File: src/rtl/dht_read_scheduler.sv
// Periodic / on-demand read sequencer for the DHT sensor driver, with timeout, bounded retry
// with back-off, plausibility checking, and latched validated readings.
module dht_read_scheduler #(
   parameter int unsigned PERIOD_CYCLES  = 200_000_000,
   parameter int unsigned TIMEOUT_CYCLES = 10_000_000,
   parameter int unsigned GAP_CYCLES     = 100_000_000,
   parameter int unsigned MAX_RETRY      = 2,
   parameter int unsigned TEMP_MAX       = 60,
   parameter int unsigned HUM_MAX        = 100
) (
   input  logic       clk,
   input  logic       rst_n,
   input  logic       force_read,
   output logic       dht_en,
   input  logic       dht_data_ready,
   input  logic       dht_error,
   input  logic [7:0] dht_temp_raw,
   input  logic [7:0] dht_hum_raw,
   output logic [7:0] temperature,
   output logic [7:0] humidity,
   output logic       sample_valid,
   output logic       data_stale,
   output logic       fault,
   output logic [7:0] fail_count
);

   localparam int unsigned PW = (PERIOD_CYCLES > 1) ? $clog2(PERIOD_CYCLES) : 1;
   localparam int unsigned TW = (TIMEOUT_CYCLES > 1) ? $clog2(TIMEOUT_CYCLES) : 1;
   localparam int unsigned GW = (GAP_CYCLES > 1) ? $clog2(GAP_CYCLES) : 1;
   localparam int unsigned RW = (MAX_RETRY > 0) ? $clog2(MAX_RETRY + 1) : 1;
   localparam logic [7:0] TempMaxB = 8'(TEMP_MAX);
   localparam logic [7:0] HumMaxB  = 8'(HUM_MAX);

   typedef enum logic [1:0] {StIdle, StReq, StBackoff, StFaultUpd} state_e;

   state_e        state_q, state_d;
   logic [PW-1:0] period_q, period_d;
   logic [TW-1:0] tmo_q, tmo_d;
   logic [GW-1:0] gap_q, gap_d;
   logic [RW-1:0] retry_q, retry_d;
   logic          force_q, force_d;
   logic          dht_en_q, dht_en_d;
   logic [7:0]    temp_q, temp_d;
   logic [7:0]    hum_q, hum_d;
   logic          valid_q, valid_d;
   logic          stale_q, stale_d;
   logic          fault_q, fault_d;
   logic [7:0]    fail_q, fail_d;

   logic done, in_range, good, tmo_hit, failed;

   assign done     = (state_q == StReq) && dht_data_ready;
   assign in_range = (dht_temp_raw <= TempMaxB) && (dht_hum_raw <= HumMaxB);
   assign good     = done && !dht_error && in_range;
   assign tmo_hit  = (tmo_q == TW'(TIMEOUT_CYCLES - 1));
   // A completion on the timeout cycle takes priority over the timeout.
   assign failed   = done ? !good : ((state_q == StReq) && tmo_hit);

   always_comb begin
      state_d  = state_q;
      period_d = period_q;
      tmo_d    = tmo_q;
      gap_d    = gap_q;
      retry_d  = retry_q;
      temp_d   = temp_q;
      hum_d    = hum_q;
      valid_d  = 1'b0;
      stale_d  = stale_q;
      fault_d  = fault_q;
      fail_d   = fail_q;
      // Requests outside IDLE are dropped rather than queued.
      force_d  = force_read && (state_q == StIdle);

      unique case (state_q)
         StIdle: begin
            if (force_q || (period_q == PW'(PERIOD_CYCLES - 1))) begin
               state_d  = StReq;
               period_d = '0;
               tmo_d    = '0;
            end else begin
               period_d = period_q + PW'(1);
            end
         end
         StReq: begin
            if (good) begin
               state_d = StIdle;
               temp_d  = dht_temp_raw;
               hum_d   = dht_hum_raw;
               valid_d = 1'b1;
               stale_d = 1'b0;
               fault_d = 1'b0;
               retry_d = '0;
            end else if (failed) begin
               if (retry_q < RW'(MAX_RETRY)) begin
                  state_d = StBackoff;
                  retry_d = retry_q + RW'(1);
                  gap_d   = '0;
               end else begin
                  state_d = StFaultUpd;
                  fault_d = 1'b1;
                  stale_d = 1'b1;
                  retry_d = '0;
                  if (fail_q != 8'hFF) fail_d = fail_q + 8'd1;
               end
            end else begin
               tmo_d = tmo_q + TW'(1);
            end
         end
         StBackoff: begin
            if (gap_q == GW'(GAP_CYCLES - 1)) begin
               state_d = StReq;
               tmo_d   = '0;
            end else begin
               gap_d = gap_q + GW'(1);
            end
         end
         StFaultUpd: state_d = StIdle;
         default:    state_d = StIdle;
      endcase

      dht_en_d = (state_d == StReq);
   end

   always_ff @(posedge clk or negedge rst_n) begin
      if (!rst_n) begin
         state_q  <= StIdle;
         period_q <= '0;
         tmo_q    <= '0;
         gap_q    <= '0;
         retry_q  <= '0;
         force_q  <= 1'b0;
         dht_en_q <= 1'b0;
         temp_q   <= 8'd0;
         hum_q    <= 8'd0;
         valid_q  <= 1'b0;
         stale_q  <= 1'b1;
         fault_q  <= 1'b0;
         fail_q   <= 8'd0;
      end else begin
         state_q  <= state_d;
         period_q <= period_d;
         tmo_q    <= tmo_d;
         gap_q    <= gap_d;
         retry_q  <= retry_d;
         force_q  <= force_d;
         dht_en_q <= dht_en_d;
         temp_q   <= temp_d;
         hum_q    <= hum_d;
         valid_q  <= valid_d;
         stale_q  <= stale_d;
         fault_q  <= fault_d;
         fail_q   <= fail_d;
      end
   end

   assign dht_en       = dht_en_q;
   assign temperature  = temp_q;
   assign humidity     = hum_q;
   assign sample_valid = valid_q;
   assign data_stale   = stale_q;
   assign fault        = fault_q;
   assign fail_count   = fail_q;

endmodule

File: config.mk
export PLATFORM = ihp-sg13g2
export DESIGN_NAME = dht_read_scheduler
export DESIGN_NICKNAME = d
export VERILOG_FILES = /design/src/rtl/dht_read_scheduler.sv
export SDC_FILE = /design/constraint.sdc
export NUM_CORES = 1
export LEC_CHECK = 0
export BUFFER_PORTS_ARGS = -buffer_cell sg13g2_buf_2
export CORE_MARGIN = 24
export CORE_UTILIZATION = 30
export CTS_CLUSTER_SIZE = 5
export DETAILED_ROUTE_END_ITERATION = 12
export PLACE_DENSITY = 0.5
export SLEW_MARGIN = 30
export SYNTH_ARGS = -nofsm -noshare
export SYNTH_HDL_FRONTEND = slang
export SYNTH_SLANG_ARGS = --single-unit
File: constraint.sdc
create_clock -name clk -period 2.2 [get_ports clk]
set_input_delay 0.22 -clock clk [delete_from_list [all_inputs] [get_ports clk]]
set_output_delay 0.22 -clock clk [all_outputs]
set_load 0.005 [all_outputs]
# [After elaboration in Yosys (flattened, before gate mapping)]
# Index checks and enable logic that the tools add are counted.
# Widths: inputs -> output; s select.
[classes] addsub=5 n_lt_le_gt_ge=3 n_eq_ne=16 mux=26 bitwise_logic=2 reduce_logical=19
[ops] cell="$mux 27" n=4
[ops] cell="$mux 24" n=4
[ops] cell="$pmux 24 s3" n=1
[ops] cell="$pmux 27 s2" n=1
[ops] cell="$add 28x1->28 const B" n=1
[ops] cell="$eq 28x28->1 const B" n=1
[ops] cell="$mux 28" n=1
[ops] cell="$add 27x1->27 const B" n=1
[ops] cell="$eq 27x27->1 const B" n=1
[ops] cell="$add 24x1->24 const B" n=1
[ops] cell="$eq 24x24->1 const B" n=1
[ops] cell="$reduce_and 5->1" n=3
[ops] cell="$mux 2" n=7
[ops] cell="$ne 2x2->1 const B" n=6
[ops] cell="$add 8x1->8 const B" n=1
[ops] cell="$le 8x6->1 const B" n=1
[ops] cell="$le 8x7->1 const B" n=1
[ops] cell="$ne 8x8->1 const B" n=1
[ops] cell="$pmux 2 s4" n=1
[ops] cell="$mux 1" n=7
[ops] cell="$logic_and 1x1->1" n=6
[ops] cell="$eq 2x1->1 const B" n=2
[ops] cell="$eq 2x2->1 const B" n=2
[ops] cell="$ne 2x1->1 const B" n=2
[ops] cell="other kinds (10)" n=14
[totals] register_bits=112 input_bits=21 out_inout_bits=28 wordCells=84

# [Longest topological paths before layout]
# Gate-level depths: netlist (run 1).
[logic_depth] ltp_word=10 ltp_mapped=11 mapped_depth_nobuf=7

# [Worst setup path before layout (run 1)]
# Ideal clock, no wire load.
[synth_timing] path_kind="reg-to-reg" start="register state_q[1]" end="register tmo_q[11]" setup_time_ps=122 arrival_ps=1460 t_required_ps=2078 slack_ps=618 stages_incl_launch_ff=10 n_path_buf=2 period_less_slack_ps=1582 cell_sequence="dfrbpq_1 buf_8 nor2b_1 and4_2 nand4_1 a221oi_1 buf_8 inv_8 nor4_2 mux2_1"
[synth_via] elab_chain_cells=8 elab_cells_between_ends=16 classes_between="6 x eq/ne; 2 x mux; 8 x reduce/logical"
[synth_lines] item="start, declared" line="36" text="state_e state_q, state_d;"
[synth_lines] item="start signal, assigned" line="126" text="state_q <= StIdle;"
[synth_lines] item="start signal, assigned" line="140" text="state_q <= state_d;"
[synth_lines] item="$eq 2x1->1" line="52, 57, 74"
[synth_lines] item="$logic_and 1x1->1" line="52" text="assign done = (state_q == StReq) && dht_data_ready;"
[synth_lines] item="$logic_and 1x1->1 (2 in a row)" line="54" text="assign good = done && !dht_error && in_range;"
[synth_lines] item="$logic_not 1->1" line="57" text="assign failed = done ? !good : ((state_q == StReq) && tmo_hit);"
[synth_lines] item="$mux 1" line="57"
[synth_lines] item="$ne 2x2->1 (no line)"
[synth_lines] item="$reduce_and 5->1 (no line)"
[synth_lines] item="end signal, assigned" line="142" text="tmo_q <= tmo_d;"
[synth_lines] item="end, declared" line="38" text="logic [TW-1:0] tmo_q, tmo_d;"
# Parallel ways exist; a longest one is shown, timed or not.
# A chain may end at the register's enable or synchronous reset.

# [Worst setup path after layout (run 1)]
[layout_timing] start="register gap_q[0]" end="register gap_q[13]"
[layout_via] elab_chain_cells=3 elab_cells_between_ends=6 classes_between="1 x add/sub; 2 x eq/ne; 2 x mux; 1 x reduce/logical"
[layout_lines] item="start, declared" line="39" text="logic [GW-1:0] gap_q, gap_d;"
[layout_lines] item="start signal, assigned" line="143" text="gap_q <= gap_d;"
[layout_lines] item="$add 27x1->27 / $eq 27x27->1 (equally long branches)" line="114, 110"
[layout_lines] item="$mux 27 / $ne 2x2->1 (equally long branches)"
[layout_lines] item="$pmux 27 s2 / $reduce_and 5->1 (equally long branches)"
# Parallel ways exist; a longest one is shown, timed or not. The select of a mux whose other input is x is not followed.

==> results_dict.tcl, run 1 <==
set metrics [dict create \
    critPathSlowestCell "nand4_1" \
    critPathMaxStageDelay_ns 0.27 \
    ys.flop_type "dfrbpq_1" \
    finalPower_w 0.00570 \
    die_x_um 234 \
    yosysSeqAreaShare 0.531 \
    cts.path.max_buffers 2 \
    synth_area_leader_cell "dfrbpq_1" \
    finalWirelength_um 17800 \
    end_kind "flip-flop" \
    cp-start-kind "flip-flop" \
    ys_ff_latch 112 \
    final_nets 690 \
    dpl_cell_area_um2 10700 \
    vias 4214 \
    ys_top_cells_by_count "dfrbpq_1 (112), nor2_1 (95), nand2_1 (40)" \
    worstPathCellList "nand4_1 -> nor2_2 -> nand4_1 -> buf_1 -> a221oi_1 -> buf_1 -> buf_1 -> nor3_1 -> xnor2_1 -> nor2_1" \
    fmax_mhz 521 \
    ant_nets 0 \
    grt_pass1_wl_um 28400 \
    critPathMaxFanout 8 \
    path_clk_slew_ns 0.03 \
    gp_congestion 0.533 \
    critical_path_class "flip-flop to flip-flop" \
    cpMostUsedCell "buf_1" \
    route.detailed.drc 0 \
    syn_to_final_growth_pct 10.6 \
    dp_hpwl_um 13800 \
    multi_input_comb_area_um2 4270 \
    synth_fp_nets 618 \
    p_per_area_nw_per_um2 499 \
    wl_metal2_um 9110 \
    fin_crit_sh 0.873 \
    cts_inserted_buffers 17 \
    status "finished with violations" \
    cts-hold-fix-buffers 0 \
    grt.total_usage 0.0447 \
    hold_viol_final 0 \
    diodes 0 \
    netlist_area_um2 10300 \
    regArea_um2 5490 \
    pin_count 49 \
    setup_tns_ns 0 \
    synthDistinctLibCells 36 \
    finalCriticalPeriod_ns 1.92 \
    worstMarginPinSlew_ns 0.445 \
    final_area_um2 11400 \
    p_int_w 0.00451 \
    peakVddDrop_mv 5.22 \
    postCtsSetupBuffers 0 \
    taps 0 \
    swShare 0.209 \
    hp-class "primary input to flip-flop" \
    grt_overflow 0 \
    drtIter0Drc 152 \
    maxCapViolCount 0 \
    wire_per_inst_um 26.6 \
    drt_first_pass_iters 4 \
    cts_sinks 112 \
    start_util 0.307 \
    io_buffers 48 \
    postCtsResizedCells 0 \
    crit_buf_inv 3 \
    drive_above_1_share 0.115 \
    cts_tree "built" \
    grt_antenna_before_repair 0 \
    route.metal3.wl_um 8540 \
    rsz0062_at_grt "false" \
    p_seq_frac 0.576 \
    violations "fanout limit" \
    path_delay_family "simple AND/OR/NAND/NOR gates" \
    synth_area_leaders "dfrbpq_1 (53%), nor2_1 (6.7%), xnor2_1 (5.1%)" \
    power.leakage_nw 1440 \
    coreArea_um2 33600 \
    fillerInstances 2172 \
    die-area_um2 54600 \
    clk_latency_ns 0.30 \
    synth.top_cell.area_share 0.531 \
    post-synth-top-count-cell "dfrbpq_1" \
    vias_per_cell 6.32 \
    grt_max_degree 17 \
    ys_warn_count 1 \
    syn_inst 597 \
    cts_root_buf "buf_8" \
    drv_fanout 1 \
    arrival_ns 2.09 \
    cp.required_ns 2.37 \
    setup_viol 0 \
    route.metal4.wl_um 119 \
    clockPowerShare 0.289 \
    rows 48 \
    rrSetupSlack_ns 0.28 \
    htree_num_levels 4 \
    grt_pass1_vias 4442 \
    fin_worst_skew_ns 0.00517 \
    combPwrFrac 0.135 \
    slew_headroom 0.823 \
    p_sw_w 0.00119 \
    drv_slew 0 \
    avgSynthCellArea_um2 17.3 \
    die_y_um 234 \
]
sequential cells by signal (all words and copies together) (netlist names), 2 cells and up:
register / count
tmo_q: 24
fail_count: 8
state_q: 2
humidity: 8
gap_q: 27
retry_q: 2
temperature: 8
period_q: 28
worst reg2reg max path, delay by kind of cell, from the launching register on:
kind                   cells  stage delay [ns]
AO/OA/AOI/OAI              1             0.22
XOR/XNOR                   1             0.10
buffers and inverters      3             0.53
flip-flops                 1             0.24
AND/OR/NAND/NOR            5             0.69
cell families after synthesis:
| kind of cell | after synthesis | synth area share |
|---|---|---|
| AND/OR/NAND/NOR | 285 | 0.248 |
| multiplexers | 13 | 0.0228 |
| buffers and inverters | 66 | 0.0553 |
| flip-flops | 112 | 0.531 |
| XOR/XNOR | 61 | 0.0857 |
| AO/OA/AOI/OAI | 60 | 0.0574 |
power by group through the flow:
| stage | clock network [W] | registers (W) | logic [W] |
|---|---|---|---|
| 4_1_cts | 0.00169 | 0.00329 | 0.000782 |
| 2_1_floorplan | 0 | 0.00324 | 0.000642 |
| 6_report | 0.00165 | 0.00329 | 0.000769 |
| 5_1_grt | 0.00176 | 0.00331 | 0.000872 |
| 3_5_place_dp | 0 | 0.00331 | 0.000780 |
| 3_3_place_gp | 0 | 0.00330 | 0.000762 |
layer usage:
layer	global-route usage	vias up	part of all wire
Metal1	-	2237	-
Metal2	0.102	1956	0.51
Metal3	0.0786	21	0.48
Metal4	0	0	0.0067
Metal5	0	-	0
layout by cell type, fill, tap and decap left out, types with 2 or more instances in the layout:
cell type	count
dfrbpq_1	112
nor2_1	95
buf_2	49
nand2_1	40
xnor2_1	36
buf_1	36
inv_1	31
o21ai_1	28
nor3_1	26
nand3_1	25
nand4_1	25
xor2_1	25
a21oi_1	19
buf_16	16
nor4_1	15
mux2_1	13
and2_1	10
a21o_1	10
nand2b_1	9
or2_1	8
and4_1	5
and3_1	5
nor2b_1	5
or4_1	4
nor4_2	3
nand3b_1	3
a221oi_1	2
and4_2	2
or3_1	2
final timing paths:
path / start / endpoint / cells past startpoint
setup / recovery: gap_q[0]$_DFFE_PN0P_ / gap_q[13]$_DFFE_PN0P_ / 10
hold / removal: force_read / force_q$_DFF_PN0_ / 2
setup reg to reg: gap_q[0]$_DFFE_PN0P_ / gap_q[13]$_DFFE_PN0P_ / 10
hold reg to reg: humidity[7]$_DFFE_PN0P_ / humidity[7]$_DFFE_PN0P_ / 1
max in group asynchronous: rst_n / period_q[17]$_DFFE_PN0P_ / 4
min in group asynchronous: rst_n / tmo_q[22]$_DFFE_PN0P_ / 1
cell type report:
class / instances / area share
inverters: 33 / 0.0170
repair buffers: 86 / 0.0631
clock buffers: 17 / 0.0656
multi-input cells: 419 / 0.374
flip-flops and latches: 112 / 0.480
per-stage QoR:
stage,cells,worst slack [ns],utilization,hold slack (ns)
after floorplan,597,0.618,-,0.263
after global placement,650,0.299,0.318,0.264
after detailed placement,650,0.260,0.318,0.265
after CTS,667,0.250,0.340,0.0482
after global routing,667,0.0482,0.340,0.0356
final,667,0.280,0.340,0.0702
(Power assumes the default switching activity.)
==> run 2: changes to the inputs <==
--- a/config.mk
+++ b/config.mk
@@ -7,10 +7,10 @@
 export LEC_CHECK = 0
 export BUFFER_PORTS_ARGS = -buffer_cell sg13g2_buf_2
 export CORE_MARGIN = 24
-export CORE_UTILIZATION = 30
+export CORE_UTILIZATION = 41
 export CTS_CLUSTER_SIZE = 5
 export DETAILED_ROUTE_END_ITERATION = 12
-export PLACE_DENSITY = 0.5
+export PLACE_DENSITY = 0.64
 export SLEW_MARGIN = 30
 export SYNTH_ARGS = -nofsm -noshare
 export SYNTH_HDL_FRONTEND = slang
==> run 2 against run 1 <==
Highest routed layer unchanged. Critical path depth down 1. Final area about the same. Combinational power down 0.8%. Global-route usage up 1.1 points. Final cell count up 0.15%. Via count about the same. The run still ends with fanout limit unresolved. Die area down 22%. Non-clock buffer count up 1. Count of clock-buffer cells in the layout unchanged.
==> results_dict.tcl, run 2 (synthesis results as in run 1) <==
set metrics [dict create \
    start_util 0.421 \
    fin_crit_sh 0.836 \
    p_per_area_nw_per_um2 498 \
    grt.total_usage 0.0559 \
    reg2reg_from "tmo_q[0]$_DFFE_PN0P_" \
    die_x_um 207 \
    gp_congestion 0.533 \
    grt_max_degree 17 \
    vias_per_cell 6.30 \
    largest_reg_flops 28 \
    io_buffers 48 \
    die-area_um2 42700 \
    htree_num_levels 4 \
    pin_count 49 \
    cp-start-kind "flip-flop" \
    cts.path.max_buffers 2 \
    clockPowerShare 0.289 \
    hp-class "primary input to flip-flop" \
    ant_nets 0 \
    route.metal3.wl_um 7860 \
    fin_worst_skew_ns 0.00625 \
    postCtsResizedCells 0 \
    worstPathCellList "nand4_1 -> nor4_1 -> and4_2 -> a221oi_1 -> buf_2 -> buf_1 -> nor3_1 -> xnor2_1 -> nor2_1" \
    drive_above_1_share 0.117 \
    final_nets 691 \
    route.metal4.wl_um 281 \
    p_int_w 0.00451 \
    diodes 0 \
    hold_start "force_read" \
    setup_ws_ns 0.360 \
    fmax_mhz 544 \
    startpoint "tmo_q[0]$_DFFE_PN0P_" \
    status "finished with violations" \
    grt_pass1_wl_um 28000 \
    cts_tree "built" \
    rows 41 \
    peakVddDrop_mv 9.76 \
    hold_viol_final 0 \
    coreArea_um2 24500 \
    setup_viol 0 \
    dp_hpwl_um 13200 \
    syn_to_final_growth_pct 10.6 \
    wl_metal2_um 8970 \
    critPathMaxStageDelay_ns 0.30 \
    die_y_um 207 \
    worstMarginPinSlew_ns 0.360 \
    grt_pass1_vias 4505 \
    grt_antenna_before_repair 0 \
    vias 4211 \
    drv_slew 0 \
    cts_root_buf "buf_8" \
    final_util 0.465 \
    reg_top3 "period_q (28), gap_q (27), tmo_q (24)" \
    arrival_ns 2.02 \
    violations "fanout limit" \
    regMostFlops "period_q" \
    power.leakage_nw 878 \
    end_kind "flip-flop" \
    p_seq_frac 0.577 \
    finalWirelength_um 17100 \
    cts_sinks 112 \
    clk_latency_ns 0.30 \
    maxCapViolCount 0 \
    critPathSlowestCell "and4_2" \
    wire_per_inst_um 25.6 \
    cp.required_ns 2.38 \
    taps 0 \
    place_ws_ns 0.372 \
    route.detailed.drc 0 \
    dr.max_layer_used "Metal4" \
    p_sw_w 0.00118 \
    drv_fanout 1 \
    final_cell_mix "dfrbpq_1 (112), nor2_1 (95), buf_2 (51)" \
    finalCriticalPeriod_ns 1.84 \
    rsz0062_at_grt "false" \
    final_common_cell "dfrbpq_1" \
    drtIter0Drc 210 \
    critical_path_class "flip-flop to flip-flop" \
    cts-hold-fix-buffers 0 \
    cts_inserted_buffers 17 \
    combPwrFrac 0.134 \
    grt_overflow 0 \
    postCtsSetupBuffers 0 \
    setup_tns_ns 0 \
    slew_headroom 0.856 \
    path_clk_slew_ns 0.03 \
    critPathMaxFanout 8 \
    drt_first_pass_iters 4 \
    swShare 0.207 \
]
[run 2: cell count changes in the layout (fill, tap and decap cells not counted), sizes merged]
cell  before  now
buf      103  104
[run 2: layout make-up]
type | instances | area [um2]
Inverter | 33 | 194
Clock buffer | 17 | 749
Sequential cell | 112 | 5490
Fill cell | 1430 | 13100
Timing Repair Buffer | 87 | 724
Multi-Input combinational cell | 419 | 4270
[run 2: path summary, 6_finish.rpt]
path	cells after the start	endpoint	slack, ns
setup / recovery	9	gap_q[14]$_DFFE_PN0P_	0.36
hold / removal	2	force_q$_DFF_PN0_	0.07
setup reg to reg	9	gap_q[14]$_DFFE_PN0P_	0.36
hold reg to reg	1	temperature[7]$_DFFE_PN0P_	0.27
max in group asynchronous	4	gap_q[9]$_DFFE_PN0P_	1.35
min in group asynchronous	1	tmo_q[6]$_DFFE_PN0P_	0.16
[run 2: power by group through the flow]
stage               Combinational (W)  Sequential [W]  Clock [W]
floorplan                    0.000642         0.00324          0
global placement             0.000747         0.00330          0
detailed placement           0.000768         0.00331          0
CTS                          0.000771         0.00328    0.00167
global route                 0.000855         0.00331    0.00174
finish                       0.000763         0.00329    0.00164
[run 2: routing by layer]
layer | global-route usage | vias up
Metal1 | - | 2253
Metal2 | 0.136 | 1919
Metal3 | 0.0917 | 39
Metal4 | 0.000312 | 0
Metal5 | 0 | -
[run 2: critical path, delay by kind of cell (launching register included)]
family | cells | cell delay (ns)
buffers and inverters | 2 | 0.34
AO/OA/AOI/OAI | 1 | 0.07
AND/OR/NAND/NOR | 5 | 0.93
flip-flops | 1 | 0.26
XOR/XNOR | 1 | 0.12
[run 2: per-stage QoR]
step | cell area (um2) | cells | hold slack [ns] | power (W)
floorplan | 10300 | 597 | 0.263 | 0.00388
global placement | 10700 | 651 | 0.264 | 0.00404
detailed placement | 10700 | 651 | 0.264 | 0.00408
CTS | 11400 | 668 | 0.0563 | 0.00573
global route | 11400 | 668 | 0.0471 | 0.00590
finish | 11400 | 668 | 0.0736 | 0.00569
